==> config.mk <==
export PLATFORM = ihp-sg13g2
export DESIGN_NAME = instr_encoder
export DESIGN_NICKNAME = d
export VERILOG_FILES = /design/src/rtl/instr_encoder.sv
export SDC_FILE = /design/constraint.sdc
export NUM_CORES = 1
export LEC_CHECK = 0
export BUFFER_PORTS_ARGS = -buffer_cell sg13g2_buf_2
export CORE_ASPECT_RATIO = 1.25
export CORE_MARGIN = 35
export CORE_UTILIZATION = 51
export DETAILED_ROUTE_END_ITERATION = 10
export PLACE_DENSITY = 0.82
export SLEW_MARGIN = 25
export SYNTH_ARGS = -nofsm -noshare
export SYNTH_HDL_FRONTEND = slang
export SYNTH_SLANG_ARGS = --single-unit
==> constraint.sdc <==
create_clock -name clk -period 1.07 [get_ports clk]
set_input_delay 0.0535 -clock clk [delete_from_list [all_inputs] [get_ports clk]]
set_output_delay 0.0535 -clock clk [all_outputs]
set_load 0.01 [all_outputs]
==> src/rtl/instr_encoder.sv <==
// rtl/instr_encoder.sv - packs instruction fields into 16-bit words and streams them with sequential write addresses
module instr_encoder #(
    parameter int ADDR_W     = 8,
    parameter int START_ADDR = 0
) (
    input  logic              clk,
    input  logic              rst,
    input  logic              start,
    input  logic              in_valid,
    output logic              in_ready,
    input  logic              in_last,
    input  logic [1:0]        cond,
    input  logic [3:0]        op_code,
    input  logic [2:0]        dest_reg,
    input  logic [2:0]        src_reg_1,
    input  logic [2:0]        src_reg_2,
    input  logic              use_shift,
    input  logic [6:0]        shift,
    output logic              out_valid,
    input  logic              out_ready,
    output logic [15:0]       out_word,
    output logic [ADDR_W-1:0] out_addr,
    output logic [ADDR_W:0]   instr_count,
    output logic              wrapped,
    output logic              done
);

    typedef enum logic [1:0] {IDLE, RUN, FLUSH} state_t;

    localparam logic [ADDR_W-1:0] START    = ADDR_W'(START_ADDR);
    localparam logic [ADDR_W-1:0] ADDR_MAX = '1;

    state_t      state, state_nxt;
    logic        accept;
    logic        xfer;
    logic [15:0] enc_word;

    always_ff @(posedge clk or posedge rst) begin
        if (rst) state <= IDLE;
        else     state <= state_nxt;
    end

    always_comb begin
        state_nxt = state;
        in_ready  = 1'b0;
        case (state)
            IDLE: begin
                if (start) state_nxt = RUN;
            end
            RUN: begin
                in_ready = !out_valid || out_ready;
                if (in_valid && in_ready && in_last) state_nxt = FLUSH;
            end
            FLUSH: begin
                // stay here through the done cycle so a start coinciding with done is ignored
                if (done) state_nxt = IDLE;
            end
            default: state_nxt = IDLE;
        endcase
    end

    always_comb begin
        accept   = in_valid && in_ready;
        xfer     = out_valid && out_ready;
        enc_word = {cond, op_code, dest_reg,
                    use_shift ? shift : {src_reg_1, src_reg_2, 1'b0}};
    end

    // out_addr always holds the address of the held word, or of the next word when empty
    always_ff @(posedge clk or posedge rst) begin
        if (rst) begin
            out_valid   <= 1'b0;
            out_word    <= '0;
            out_addr    <= START;
            instr_count <= '0;
            wrapped     <= 1'b0;
            done        <= 1'b0;
        end else begin
            done <= (state == FLUSH) && xfer;
            if (state == IDLE && start) begin
                out_addr    <= START;
                instr_count <= '0;
                wrapped     <= 1'b0;
            end else if (xfer) begin
                out_addr    <= out_addr + ADDR_W'(1);
                instr_count <= instr_count + (ADDR_W+1)'(1);
                if (out_addr == ADDR_MAX) wrapped <= 1'b1;
            end
            if (accept) begin
                out_word  <= enc_word;
                out_valid <= 1'b1;
            end else if (xfer) begin
                out_valid <= 1'b0;
            end
        end
    end

endmodule

==> ihp-sg13g2_excerpts/config.mk <==
# Excerpt of ihp-sg13g2/config.mk
# The design's config.mk overrides what is set with ?=.
export DONT_USE_CELLS += \
sg13g2_lgcp_1 \
sg13g2_sighold \
sg13g2_slgcp_1 \
sg13g2_dfrbp_2
export IO_PLACER_V ?= Metal2
export IO_PLACER_H ?= Metal3
export CORE_MARGIN ?= 17.5
export PLACE_DENSITY ?= 0.65
export MIN_ROUTING_LAYER    ?= Metal2
export MAX_ROUTING_LAYER    ?= Metal5
==> ihp-sg13g2_excerpts/tech.lef <==
# Excerpt of ihp-sg13g2/lef/sg13g2_tech.lef
LAYER Metal2
  TYPE ROUTING ;
  DIRECTION VERTICAL ;
  PITCH 0.48 ;
  WIDTH 0.20 ;
END Metal2
LAYER Metal3
  TYPE ROUTING ;
  DIRECTION HORIZONTAL ;
  PITCH 0.42 ;
  WIDTH 0.20 ;
END Metal3
LAYER Metal4
  TYPE ROUTING ;
  DIRECTION VERTICAL ;
  PITCH 0.48 ;
  WIDTH 0.20 ;
END Metal4
LAYER Metal5
  TYPE ROUTING ;
  DIRECTION HORIZONTAL ;
  PITCH 0.42 ;
  WIDTH 0.20 ;
END Metal5
# Excerpt of ihp-sg13g2/lef/sg13g2_stdcell.lef
SITE CoreSite
  CLASS CORE ;
  SIZE 0.48 BY 3.78 ;
END CoreSite
==> ihp-sg13g2_excerpts/setRC.tcl <==
# Excerpt of ihp-sg13g2/setRC.tcl
# Resistance in kohm and capacitance in pF, per um of wire. Final timing uses extracted values instead.
set_layer_rc -layer Metal2 -resistance 2.53519E-03 -capacitance 1.69121E-04
set_layer_rc -layer Metal3 -resistance 1.54329E-03 -capacitance 1.82832E-04
set_layer_rc -layer Metal4 -resistance 6.31424E-04 -capacitance 1.66454E-04
set_layer_rc -layer Metal5 -resistance 6.84051E-04 -capacitance 8.57431E-05
set_wire_rc -signal -resistance 2.07259E-03 -capacitance 1.73072E-04
set_wire_rc -clock -resistance 2.48603E-03 -capacitance 1.44812E-04
==> ihp-sg13g2_excerpts/cells.lib <==
/* Parts of the Liberty data used for synthesis and timing (excerpt, values as in the source). It
   holds, for a selection of cell families, the type with the most total area after synthesis (run
   1). Some cells of the worst setup path after layout (run 1) are included. Some of that path's
   arcs have their delay table, with only the index points near the path's slews and loads. Where
   several tables fit an arc's edges, the slowest sets its delay; tables that set no delay on this
   path are left out. The other tables are samples, cut to their first index points. Everything else
   is left out. */
/* ihp-sg13g2/lib/sg13g2_stdcell_typ_1p20V_25C.lib */
library (sg13g2_stdcell_typ_1p20V_25C) {
  delay_model : table_lookup;
  capacitive_load_unit (1,pf);
  leakage_power_unit : "1pW";
  time_unit : "1ns";
  voltage_unit : "1V";
  input_threshold_pct_fall : 50;
  input_threshold_pct_rise : 50;
  nom_temperature : 25;
  nom_voltage : 1.2;
  output_threshold_pct_fall : 50;
  output_threshold_pct_rise : 50;
  slew_lower_threshold_pct_fall : 20;
  slew_lower_threshold_pct_rise : 20;
  slew_upper_threshold_pct_fall : 80;
  slew_upper_threshold_pct_rise : 80;
  operating_conditions (sg13g2_stdcell_typ_1p20V_25C) {
    process : 1;
    temperature : 25;
    voltage : 1.2;
  }
  power_lut_template (POWER_7x7ds1) {
    variable_1 : input_transition_time;
    variable_2 : total_output_net_capacitance;
  }
  lu_table_template (TIMING_DELAY_7x7ds1) {
    variable_1 : input_net_transition;
    variable_2 : total_output_net_capacitance;
  }
  power_lut_template (passive_POWER_7x1ds1) {
    variable_1 : input_transition_time;
  }
  cell (sg13g2_a21oi_1) {
    area : 9.072;
    cell_leakage_power : 114.477;
    pin (Y) {
      direction : "output";
      function : "!((A1*A2)+B1)";
    }
    pin (A1) {
      direction : "input";
      capacitance : 0.00301392;
      rise_capacitance : 0.00298592;
      fall_capacitance : 0.00304192;
    }
    pin (A2) {
      direction : "input";
      capacitance : 0.00304949;
      rise_capacitance : 0.00309582;
      fall_capacitance : 0.00300316;
    }
    pin (B1) {
      direction : "input";
      capacitance : 0.00287829;
      rise_capacitance : 0.0029488;
      fall_capacitance : 0.00280779;
    }
  }
  cell (sg13g2_dfrbpq_1) {
    area : 48.9888;
    cell_leakage_power : 510.516;
    pin (Q) {
      direction : "output";
      function : "IQ";
      timing () {
        related_pin : "CLK";
        timing_sense : non_unate;
        timing_type : rising_edge;
        cell_rise (TIMING_DELAY_7x7ds1) {
          index_1 ("0.0186, 0.0966");
          index_2 ("0.001, 0.0234");
          values ( \
            "0.156312, 0.221556", \
            "0.193883, 0.259702" \
          );
        }
      }
    }
    pin (CLK) {
      direction : "input";
      capacitance : 0.00276968;
      rise_capacitance : 0.00296935;
      fall_capacitance : 0.00253673;
      internal_power () {
        rise_power (passive_POWER_7x1ds1) {
          index_1 ("0.0186, 0.0966");
          values ( \
            "0.0110468, 0.0106605" \
          );
        }
      }
    }
    pin (D) {
      direction : "input";
      capacitance : 0.00141962;
      rise_capacitance : 0.00140953;
      fall_capacitance : 0.00142972;
    }
    pin (RESET_B) {
      direction : "input";
      capacitance : 0.00508666;
      rise_capacitance : 0.00509659;
      fall_capacitance : 0.00507838;
    }
    ff (IQ,IQN) {
      clear : "RESET_B'";
      clocked_on : "CLK";
      next_state : "D";
    }
  }
  cell (sg13g2_mux2_1) {
    area : 18.144;
    cell_leakage_power : 246.339;
    pin (X) {
      direction : "output";
      function : "(!S*A0)+(S*A1)";
      timing () {
        related_pin : "S";
        timing_sense : negative_unate;
        timing_type : combinational;
        when : "(A0 * !A1)";
        cell_fall (TIMING_DELAY_7x7ds1) {
          index_1 ("0.174, 0.3294, 0.6408");
          index_2 ("0.001, 0.0234");
          values ( \
            "0.193266, 0.259153", \
            "0.223782, 0.289763", \
            "0.268417, 0.334422" \
          );
        }
      }
      internal_power () {
        related_pin : "S";
        rise_power (POWER_7x7ds1) {
          index_1 ("0.0186, 0.0966, 0.174");
          index_2 ("0.001, 0.0234");
          values ( \
            "0.00907677, 0.00945737", \
            "0.00898543, 0.00934673", \
            "0.00895423, 0.00924473" \
          );
        }
      }
    }
    pin (A0) {
      direction : "input";
      capacitance : 0.00278055;
      rise_capacitance : 0.00282301;
      fall_capacitance : 0.00273808;
    }
    pin (A1) {
      direction : "input";
      capacitance : 0.00288461;
      rise_capacitance : 0.0029269;
      fall_capacitance : 0.00284232;
    }
    pin (S) {
      direction : "input";
      capacitance : 0.00505031;
      rise_capacitance : 0.00509659;
      fall_capacitance : 0.00500403;
    }
  }
  cell (sg13g2_nand4_1) {
    area : 10.8864;
    pin (Y) {
      direction : "output";
      function : "!(A*B*C*D)";
      timing () {
        related_pin : "B";
        timing_sense : negative_unate;
        timing_type : combinational;
        cell_fall (TIMING_DELAY_7x7ds1) {
          index_1 ("0.0186, 0.0966, 0.174");
          index_2 ("0.001, 0.0234");
          values ( \
            "0.0712232, 0.249198", \
            "0.0971045, 0.281225", \
            "0.115536, 0.311595" \
          );
        }
      }
    }
    pin (A) {
      direction : "input";
      capacitance : 0.00287103;
      rise_capacitance : 0.00290247;
      fall_capacitance : 0.00283958;
    }
    pin (B) {
      direction : "input";
      capacitance : 0.00301034;
      rise_capacitance : 0.00310698;
      fall_capacitance : 0.00291369;
    }
    pin (C) {
      direction : "input";
      capacitance : 0.00302907;
      rise_capacitance : 0.00313842;
      fall_capacitance : 0.00291972;
    }
    pin (D) {
      direction : "input";
      capacitance : 0.00299934;
      rise_capacitance : 0.00312127;
      fall_capacitance : 0.00287742;
    }
  }
  cell (sg13g2_nor4_1) {
    area : 10.8864;
    pin (Y) {
      direction : "output";
      function : "!(A+B+C+D)";
      timing () {
        related_pin : "C";
        timing_sense : negative_unate;
        timing_type : combinational;
        cell_rise (TIMING_DELAY_7x7ds1) {
          index_1 ("0.174, 0.3294, 0.6408");
          index_2 ("0.001, 0.0234");
          values ( \
            "0.138547, 0.414868", \
            "0.163263, 0.464243", \
            "0.196513, 0.553397" \
          );
        }
      }
    }
    pin (A) {
      direction : "input";
      capacitance : 0.00298675;
      rise_capacitance : 0.0029524;
      fall_capacitance : 0.00302109;
    }
    pin (B) {
      direction : "input";
      capacitance : 0.003003;
      rise_capacitance : 0.00299387;
      fall_capacitance : 0.00301212;
    }
    pin (C) {
      direction : "input";
      capacitance : 0.00297233;
      rise_capacitance : 0.00298617;
      fall_capacitance : 0.00295848;
    }
    pin (D) {
      direction : "input";
      capacitance : 0.00283259;
      rise_capacitance : 0.00292446;
      fall_capacitance : 0.00274073;
    }
  }
  cell (sg13g2_or3_1) {
    area : 12.7008;
    cell_leakage_power : 121.923;
    pin (X) {
      direction : "output";
      function : "(A+B+C)";
    }
    pin (A) {
      direction : "input";
      capacitance : 0.00259423;
      rise_capacitance : 0.00260481;
      fall_capacitance : 0.00258366;
    }
    pin (B) {
      direction : "input";
      capacitance : 0.00252763;
      rise_capacitance : 0.00256438;
      fall_capacitance : 0.00249088;
    }
    pin (C) {
      direction : "input";
      capacitance : 0.00240308;
      rise_capacitance : 0.00249939;
      fall_capacitance : 0.00230678;
    }
  }
}
# Word level (Yosys, flattened, before mapping)
# Cells that the tools add are included.
# op_classes
addsub	2
n_eq_ne	6
muxes	15
n_reduce_logical	14
# op_table
operator	count
9-bit two-way mux	2
8-bit two-way mux	2
9-bit by 1-bit adder with 9-bit output, second input constant	1
8-bit by 1-bit adder with 8-bit output, second input constant	1
8-bit == test, second input constant	1
7-bit two-way mux	1
1-bit logical AND	6
1-bit two-way mux	6
2-bit two-way mux	3
2-bit inequality test, second input constant	3
2-bit one-hot mux with 3 select lines	1
2-bit nonzero test	3
3-bit AND reduction	1
2-bit by 1-bit == test with 1-bit output, second input constant	1
2-bit == test, second input constant	1
2-bit zero test	1
2-bit AND reduction	1
1-bit zero test	1
1-bit logical OR	1
# word_totals
word_cells	44
output_inout_bits	37
inputBits	29
regBits	38

# Depth between registers and ports, before layout
# Gate-level depths: netlist (run 1).
# logic_depth
ltp_word	6
depth_mapped	5
depth_no_buf	3

# Least setup slack after synthesis (run 1)
# Ideal clock, no wire load.
# synth_path
kind	reg2reg
startpoint	reg out_valid
endpoint	reg out_word[0]
slack_ns	0.141
arrival_ns	0.808
n_path_buf	2
setup_time_ns	0.122
required_ns	0.948
period_less_slack_ns	0.929
stages_incl_launch_ff	6
path_cell_list	dfrbpq_1 -> nand2b_1 -> nand4_1 -> buf_4 -> buf_8 -> mux2_1
# synth_between
elab_chain_len	4
# synth_rtl
element	line_no	rtl
start: declaration	19	output logic out_valid,
start signal: assignment	72	out_valid <= 1'b0;
start signal: assignment	91	out_valid <= 1'b1;
start signal: assignment	93	out_valid <= 1'b0;
1-bit zero test	51	in_ready = !out_valid || out_ready;
1-bit logical OR	51	
1-bit two-way mux	46	case (state)
1-bit logical AND	63	accept = in_valid && in_ready;
end signal: assignment	90	out_word <= enc_word;
end: declaration	21	output logic [15:0] out_word,
# No other way between the ends.
# A chain may end at the register's enable or synchronous reset.

# Worst setup path in the final report (run 1)
# layout_path
startpoint	reg instr_count[4]
endpoint	reg instr_count[8]
# layout_between
elab_chain_len	3
# layout_rtl
element	line_no	rtl
start: declaration	23	output logic [ADDR_W:0] instr_count,
start signal: assignment	86	instr_count <= instr_count + (ADDR_W+1)'(1);
9-bit by 1-bit adder with 9-bit output	86	
9-bit two-way mux	84	end else if (xfer) begin
9-bit two-way mux	80	if (state == IDLE && start) begin
# No other way between the ends. The select of a mux whose other input is x is not followed.

# Cells and area after synthesis (run 1), for the excerpt's cell types
# synth_cells_by_type
cell_type	count	area_um2
dfrbpq_1	38	1861.6
mux2_1	27	489.9
a21oi_1	17	154.2
or3_1	7	88.9
nand4_1	8	87.1
nor4_1	1	10.9
other types (15)	58	517.1
all cells	156	3209.7

# Slew, load and delay along the final worst setup path (run 1)
# Extracted parasitics: loads include the wires, and delays are computed at the effective capacitance, not at the whole load.
# layout_path_start
kind	reg2reg
launch_clk_at_ns	0.2154
# layout_arcs
cell_type	pins	edge_in_out	input_wire_delay_ns	in_slew_ns	fanout	load_cap_pF	arc_delay_ns
dfrbpq_1	CLK to Q	rise to rise	0.0000	0.0391	5	0.0220	0.2272
nand4_1	B to Y	rise to fall	0.0002	0.0962	3	0.0128	0.1942
nor4_1	C to Y	fall to rise	0.0002	0.1744	1	0.0088	0.2342
mux2_1	S to X	rise to fall	0.0001	0.2153	1	0.0033	0.2082
# layout_capture
arrival_ns	1.0800
required_ns	1.1711
slack_ns	0.0911

==> reports/summary.json, run 1 <==
{
  "status": "complete, no violations",
  "first_global_vias": 1446,
  "power-per-cell-area_nw_per_um2": 632,
  "ant_nets": 0,
  "power.share.switching": 0.130,
  "hold_violation_count_in_the_final_report": 0,
  "critical_path.endpoint_type": "flip-flop",
  "floorplan.die_area_um2": 22400,
  "detailedRoute.firstPassIterationCount": 4,
  "syn_area_per_cell_um2": 20.6,
  "dieWidth_um": 141,
  "placed_wire_length_estimate_after_detailed_placement_um": 6180,
  "drv_fanout": 0,
  "detail_route.wirelength_um": 7300,
  "finalSetupViolations": 0,
  "gp_congestion": 0.579,
  "worst-setup-path-type": "reg2reg",
  "grt_pass1_wl_um": 10400,
  "worst_ir_drop_vdd_uv": 5360,
  "floorplan.rows": 22,
  "syn-cell-area_um2": 3210,
  "peak_freq_ghz": 1.02,
  "final_critical_path_setup_slack_ns": 0.0911,
  "max_stage_delay_ns": 0.23,
  "worstPathCellList": "nand4_1 -> nor4_1 -> mux2_1",
  "regArea_um2": 1860,
  "post_route_cells_drive_above_1_share": 0.307,
  "synth.net_count": 185,
  "multi_input_comb_area_um2": 1220,
  "postSynthRegisterBits": 38,
  "grt_start_max_net_pins": 9,
  "route.detailed.vias_per_inst": 5.56,
  "port_buffers": 65,
  "cts-root-to-sink-buffers": 2,
  "cts_resized": 0,
  "worstSetupStartpointType": "flip-flop",
  "drcViolationCount": 0,
  "cts.htree.levels": 3,
  "power.sequential.fraction": 0.732,
  "number_of_pins_with_negative_max_slew_slack_in_the_final_report": 0,
  "wl_per_cell_um": 29.1,
  "register_area_share_after_synthesis": 0.580,
  "clock_power_share": 0.237,
  "die_y_um": 159,
  "detail_route.iter0.violations": 74,
  "finalSetupTns_ns": 0,
  "well_tap_count": 0,
  "path_clk_slew_ns": 0.04,
  "synth_cell_type_count": 21,
  "maxCapViolations": 0,
  "power.share.combinational": 0.031,
  "numClockSinks": 38,
  "finalCritPeriodShare": 0.915,
  "clock-root-buffer": "buf_4",
  "initial_cell_density_of_the_core": 0.547,
  "clock_skew_ns": 0.00487,
  "insertion_delay_ns": 0.22,
  "design_area_um2": 4060,
  "worst-slew-pin-transition_ns": 0.236,
  "insertedDiodeCount": 0,
  "antenna_found_initial": 0,
  "crit_required_ns": 1.17,
  "cts_made_buffers": 9,
  "congestion_overflow_gr": 0,
  "syn-instance-count": 156,
  "power.switching_mw": 0.333,
  "top_level_ports": 66,
  "crit_path_max_fanout": 5,
  "maxSlewHeadroom": 0.906,
  "postPlaceCellArea_um2": 3900,
  "via_count": 1395,
  "critical_path_arrival_ns": 1.08,
  "track_usage": 0.0431,
  "synth_warnings": 1,
  "clock_tree_from_tritoncts": "done",
  "slowest_stage": "dfrbpq_1",
  "flow.area_growth_from_synthesis_pct": 26.5,
  "floorplan.core_area_um2": 5870,
  "internal_power_mw": 2.23,
  "final.min_clock_period_ns": 0.979,
  "dp_worst_setup_slack_ns": 0.0383,
  "post_cts_hold_buffer_count": 0,
  "cts_setup_buffers": 0,
  "p_leak_nw": 139,
  "fillCellCount": 276,
  "rsz_0062_raised_after_global_routing": "false",
  "finalNetCount": 280,
  "worstHoldPathType": "in2reg"
}
stage by stage:
stage	hold WS [ns]	power, mW	utilization	cells
after CTS	0.0169	2.59	0.690	249
after global placement	0.247	1.98	0.665	238
after detailed placement	0.249	1.98	0.665	238
after global routing	0.00474	2.64	0.692	251
final	0.0278	2.57	0.692	251
after floorplan	0.178	1.93	-	156
cell usage in the layout, fill, tap and decap left out, drive strengths merged:
cell type and n:
a21oi 17, and2 2, and3 1, buf 99
dfrbpq 38, inv 14, mux2 27, nand2 4
nand2b 1, nand3 4, nand4 8, nor2 7
nor2b 1, nor3 5, nor4 1, o21ai 8
or3 7, or4 1, xor2 6
final cells by class:
type / count / share of cell area
Timing Repair Buffer: 90 / 0.191
Clock inverter: 2 / 0.00268
Sequential cell: 38 / 0.458
Multi-Input combinational cell: 100 / 0.299
Clock buffer: 9 / 0.0322
Inverter: 12 / 0.0161
power groups by stage:
| stage | clock, mW | combinational [mW] | sequential, mW |
|---|---|---|---|
| final | 0.609 | 0.0791 | 1.88 |
| after global routing | 0.683 | 0.0843 | 1.88 |
| after CTS | 0.633 | 0.0796 | 1.88 |
| after detailed placement | 0 | 0.0794 | 1.90 |
| after global placement | 0 | 0.0774 | 1.90 |
| after floorplan | 0 | 0.0325 | 1.90 |
routing by layer:
layer	wire, µm	track usage
Metal4	90	0
Metal5	0	0
Metal3	3610	0.0793
Metal2	3590	0.0940
worst paths after layout:
kind	depth (start not counted)	endpoint	start	slack, ns
worst min-delay path	2	out_word[13]	op_code[3]	0.03
worst max-delay path	3	instr_count[8]	instr_count[4]	0.09
worst min register to register	1	state[1]	state[1]	0.29
max in group asynchronous	4	state[1]	rst	0.59
min in group asynchronous	2	out_addr[4]	rst	0.14
worst max register to register	3	instr_count[8]	instr_count[4]	0.09
critical path: cells and delay by family, from the launching register on:
family / cells / cell delay [ns]
DFF: 1 / 0.23
muxes: 1 / 0.21
and+or+nand+nor: 2 / 0.42
cell families (layout without fill, tap and decap cells):
group,count (synthesis),in the layout,synth area share
multiplexers,27,27,0.153
XOR/XNOR,6,6,0.0271
flip-flops,38,38,0.580
buffers and inverters,18,113,0.0413
AND/OR/NAND/NOR,42,42,0.128
AO/OA/AOI/OAI,25,25,0.0707
synth_stat cells, drive strengths merged:
master   n  area (µm²)
dfrbpq  38        1860
nor2     7        50.8
nand3    4        36.3
nor4     1        10.9
xor2     6        87.1
nor2b    1        9.07
inv     12        65.3
nand4    8        87.1
or3      7        88.9
and2     2        18.1
o21ai    8        72.6
buf      6        67.1
a21oi   17         154
nand2b   1        9.07
nand2    4        29.0
nor3     5        45.4
or4      1        14.5
mux2    27         490
and3     1        12.7
flip-flops by register name (all words and copies together) (netlist names):
| signal | count |
|---|---|
| wrapped | 1 |
| state | 2 |
| done | 1 |
| instr_count | 9 |
| out_addr | 8 |
| out_valid | 1 |
| out_word | 16 |
(Power assumes the default switching activity.)
==> run 2: changes to the inputs <==
CORE_UTILIZATION = 46   (was 51)
PLACE_DENSITY = 0.78   (was 0.82)
clock period = 0.8 ns   (was 1.07 ns; I/O delays follow)
==> reports/summary.json, run 2 (same netlist as run 1, synthesis figures left out) <==
{
  "failed_checks": "negative setup slack",
  "finalCritPeriodShare": {"value": 1.07, "change": "was 0.915"},
  "path_clk_slew": {"value": 0.04, "unit": "ns", "change": "about the same"},
  "placed_wire_length_estimate_after_detailed_placement": {"value": 6400, "unit": "µm", "change": "was 6180 µm"},
  "clock-root-buffer": {"value": "buf_4", "change": "unchanged"},
  "max_flop_register": {"value": "out_word", "change": "unchanged"},
  "top_level_ports": {"value": 66, "change": "unchanged"},
  "route.layer.metal2.wl": {"value": 4170, "unit": "µm", "change": "was 3590 µm"},
  "critical_path_arrival": {"value": 0.96, "unit": "ns", "change": "was 1.08 ns"},
  "most-common-layout-cells": {"value": "buf_2 (80), buf_1 (43), dfrbpq_1 (28), mux2_1 (27)", "change": "was buf_2 (68), dfrbpq_1 (38), mux2_1 (27), buf_1 (22), a21oi_1 (17)"},
  "detail_route.wirelength": {"value": 8090, "unit": "µm", "change": "was 7300 µm"},
  "cts_made_buffers": {"value": 9, "change": "unchanged"},
  "via_count": {"value": 1560, "change": "was 1395"},
  "grt_use_metal2": {"value": 0.0997, "change": "was 0.0940"},
  "first_global_vias": {"value": 1563, "change": "was 1446"},
  "maxCapViolations": {"value": 0, "change": "unchanged"},
  "antenna_found_initial": {"value": 0, "change": "unchanged"},
  "max_stage_delay": {"value": 0.22, "unit": "ns", "change": "was 0.23 ns"},
  "maxSlewHeadroom": {"value": 0.913, "change": "was 0.906"},
  "status": {"value": "complete, but fails checks", "change": "was complete, no violations"},
  "slowest_stage": {"value": "dfrbpq_2", "change": "was dfrbpq_1"},
  "dieWidth": {"value": 145, "unit": "µm", "change": "was 141 µm"},
  "floorplan.core_area": {"value": 6470, "unit": "µm²", "change": "was 5870 µm²"},
  "route.detailed.vias_per_inst": {"value": 5.17, "change": "was 5.56"},
  "clock_tree_from_tritoncts": {"value": "done", "change": "unchanged"},
  "crit_path_max_fanout": {"value": 5, "change": "unchanged"},
  "largest_reg_flops": {"value": 16, "change": "unchanged"},
  "crit_path_frequent_cell": "buf_4",
  "clock_skew": {"value": 0.00838, "unit": "ns", "change": "was 0.00487 ns"},
  "mostFrequentLayoutCell": {"value": "buf_2", "change": "unchanged"},
  "floorplan.die_area": {"value": 23600, "unit": "µm²", "change": "was 22400 µm²"},
  "grt_pass1_wl": {"value": 11200, "unit": "µm", "change": "was 10400 µm"},
  "worstPathCellList": {"value": "nand2b_1 -> nand4_1 -> buf_4 -> buf_4 -> mux2_1", "change": "was nand4_1 -> nor4_1 -> mux2_1"},
  "postLayoutCoreUtil": {"value": 0.736, "change": "was 0.692"},
  "detail_route.iter0.violations": {"value": 68, "change": "was 74"},
  "final.min_clock_period": {"value": 0.858, "unit": "ns", "change": "was 0.979 ns"},
  "reg_top3": {"value": "out_word (16), instr_count (9), out_addr (8)", "change": "unchanged"},
  "gr-usage-metal4": {"value": 0, "change": "unchanged"},
  "crit_required": {"value": 0.90, "unit": "ns", "change": "was 1.17 ns"},
  "worst_ir_drop_vdd": {"value": 7040, "unit": "µV", "change": "was 5360 µV"},
  "worst-path-buf-inv": {"value": 2, "change": "was 0"},
  "insertion_delay": {"value": 0.22, "unit": "ns", "change": "about the same"},
  "cts.htree.levels": {"value": 3, "change": "unchanged"},
  "drcViolationCount": {"value": 0, "change": "unchanged"},
  "floorplan.rows": {"value": 23, "change": "was 22"},
  "die_y": {"value": 163, "unit": "µm", "change": "was 159 µm"},
  "cp-startpoint": {"value": "out_valid", "change": "was instr_count[4]"},
  "rsz_0062_raised_after_global_routing": {"value": "true", "change": "was false"},
  "worstHoldPathType": {"value": "in2reg", "change": "unchanged"},
  "p_leak": {"value": 145, "unit": "nW", "change": "was 139 nW"},
  "flow.area_growth_from_synthesis": {"value": 48.3, "unit": "%", "change": "was 26.5%"},
  "number_of_pins_with_negative_max_slew_slack_in_the_final_report": {"value": 0, "change": "unchanged"},
  "power-per-cell-area": {"value": 742, "unit": "nW/µm²", "change": "was 632 nW/µm²"},
  "final_cell_count_no_fill": {"value": 302, "change": "was 251"},
  "initial_cell_density_of_the_core": {"value": 0.496, "change": "was 0.547"},
  "detailedRoute.firstPassIterationCount": {"value": 4, "change": "unchanged"},
  "critical-path-top-delay-family": {"value": "flip-flops", "change": "was simple AND/OR/NAND/NOR gates"},
  "r2r_worst_path_depth": {"value": 5, "change": "was 3"},
  "crit-reg2reg-launch": {"value": "out_valid", "change": "was instr_count[4]"},
  "worst-slew-pin-transition": {"value": 0.218, "unit": "ns", "change": "was 0.236 ns"},
  "grt_busiest_layer": {"value": "Metal2", "change": "unchanged"},
  "gp_congestion": {"value": 0.543, "change": "was 0.579"},
  "grt_start_max_net_pins": {"value": 9, "change": "unchanged"},
  "grt_util_metal3": {"value": 0.0765, "change": "was 0.0793"},
  "worst-setup-path-type": {"value": "reg2reg", "change": "unchanged"},
  "wl_per_cell": {"value": 26.8, "unit": "µm", "change": "was 29.1 µm"},
  "wl_metal4": {"value": 156, "unit": "µm", "change": "was 90 µm"},
  "hold_violation_count_in_the_final_report": {"value": 0, "change": "unchanged"},
  "worstSetupStartpointType": {"value": "flip-flop", "change": "unchanged"},
  "cts-root-to-sink-buffers": {"value": 2, "change": "unchanged"},
  "dp_worst_setup_slack": {"value": -0.0606, "unit": "ns", "change": "was 0.0383 ns"},
  "hold_path_depth": {"value": 2, "change": "unchanged"},
  "track_usage": {"value": 0.0434, "change": "was 0.0431"},
  "dpl.cell_count": {"value": 269, "change": "was 238"},
  "post_route_cells_drive_above_1_share": {"value": 0.404, "change": "was 0.307"},
  "numClockSinks": {"value": 38, "change": "unchanged"},
  "well_tap_count": {"value": 0, "change": "unchanged"},
  "drv_fanout": {"value": 0, "change": "unchanged"},
  "peak_freq": {"value": 1.17, "unit": "GHz", "change": "was 1.02 GHz"},
  "finalSetupViolations": {"value": 33, "change": "was 0"},
  "finalNetCount": {"value": 327, "change": "was 280"},
  "critical_path.endpoint_type": {"value": "flip-flop", "change": "unchanged"},
  "timing.hold.worst.start": {"value": "op_code[1]", "change": "was op_code[3]"},
  "port_buffers": {"value": 65, "change": "unchanged"},
  "insertedDiodeCount": {"value": 0, "change": "unchanged"},
  "final_critical_path_setup_slack": {"value": -0.0575, "unit": "ns", "change": "was 0.0911 ns"},
  "dr_wl_metal3": {"value": 3760, "unit": "µm", "change": "was 3610 µm"},
  "critical_path_cell_count": {"value": 5, "change": "was 3"},
  "congestion_overflow_gr": {"value": 0, "change": "unchanged"},
  "ant_nets": {"value": 0, "change": "unchanged"}
}
## run 2: timing repair
item	4_1_cts	5_1_grt
setup endpoints to repair	29	38
resized for setup	15	13
setup buffers	8	4
hold buffers	0	6
pin swaps	12	15
endpoints found under the hold margin	0	6
## run 2: per-layer routing
metal / vias up / part of all wire
Metal5: - / 0
Metal1: 870 / -
Metal2: 664 / 0.52
Metal3: 26 / 0.47
Metal4: 0 / 0.019
## run 2: final cells by class
type / count / area (µm²)
multi-input combinational: 100 / 1280
inverter: 12 / 67.1
clock buffer: 13 / 160
clock inverter: 2 / 10.9
sequential: 38 / 1880
timing repair buffer: 137 / 1370
fill: 286 / 1710
## run 2: final timing paths
path                           endpoint  slack (ns)
max                         out_word[7]       -0.06
min                        out_word[11]        0.01
max reg2reg                 out_word[7]       -0.06
min reg2reg                     wrapped        0.30
max in group asynchronous   out_word[9]        0.43
min in group asynchronous   out_word[5]        0.18
## run 2: power by group
part	internal, mW	switching [mW]	total, mW
Combinational	0.0748	0.0561	0.131
Clock	0.475	0.414	0.889
Sequential	2.51	0	2.51
## run 2: stage by stage
stage / power (mW) / setup TNS, ns / hold WS, ns / cell area [µm²]
floorplan: 2.59 / -0.874 / 0.164 / 3270
global placement: 2.65 / -0.798 / 0.233 / 4230
detailed placement: 2.65 / -1.05 / 0.233 / 4230
CTS: 3.54 / -1.26 / 0.00182 / 4570
global route: 3.63 / -2.92 / 0.00385 / 4760
finish: 3.53 / -1.32 / 0.0125 / 4760
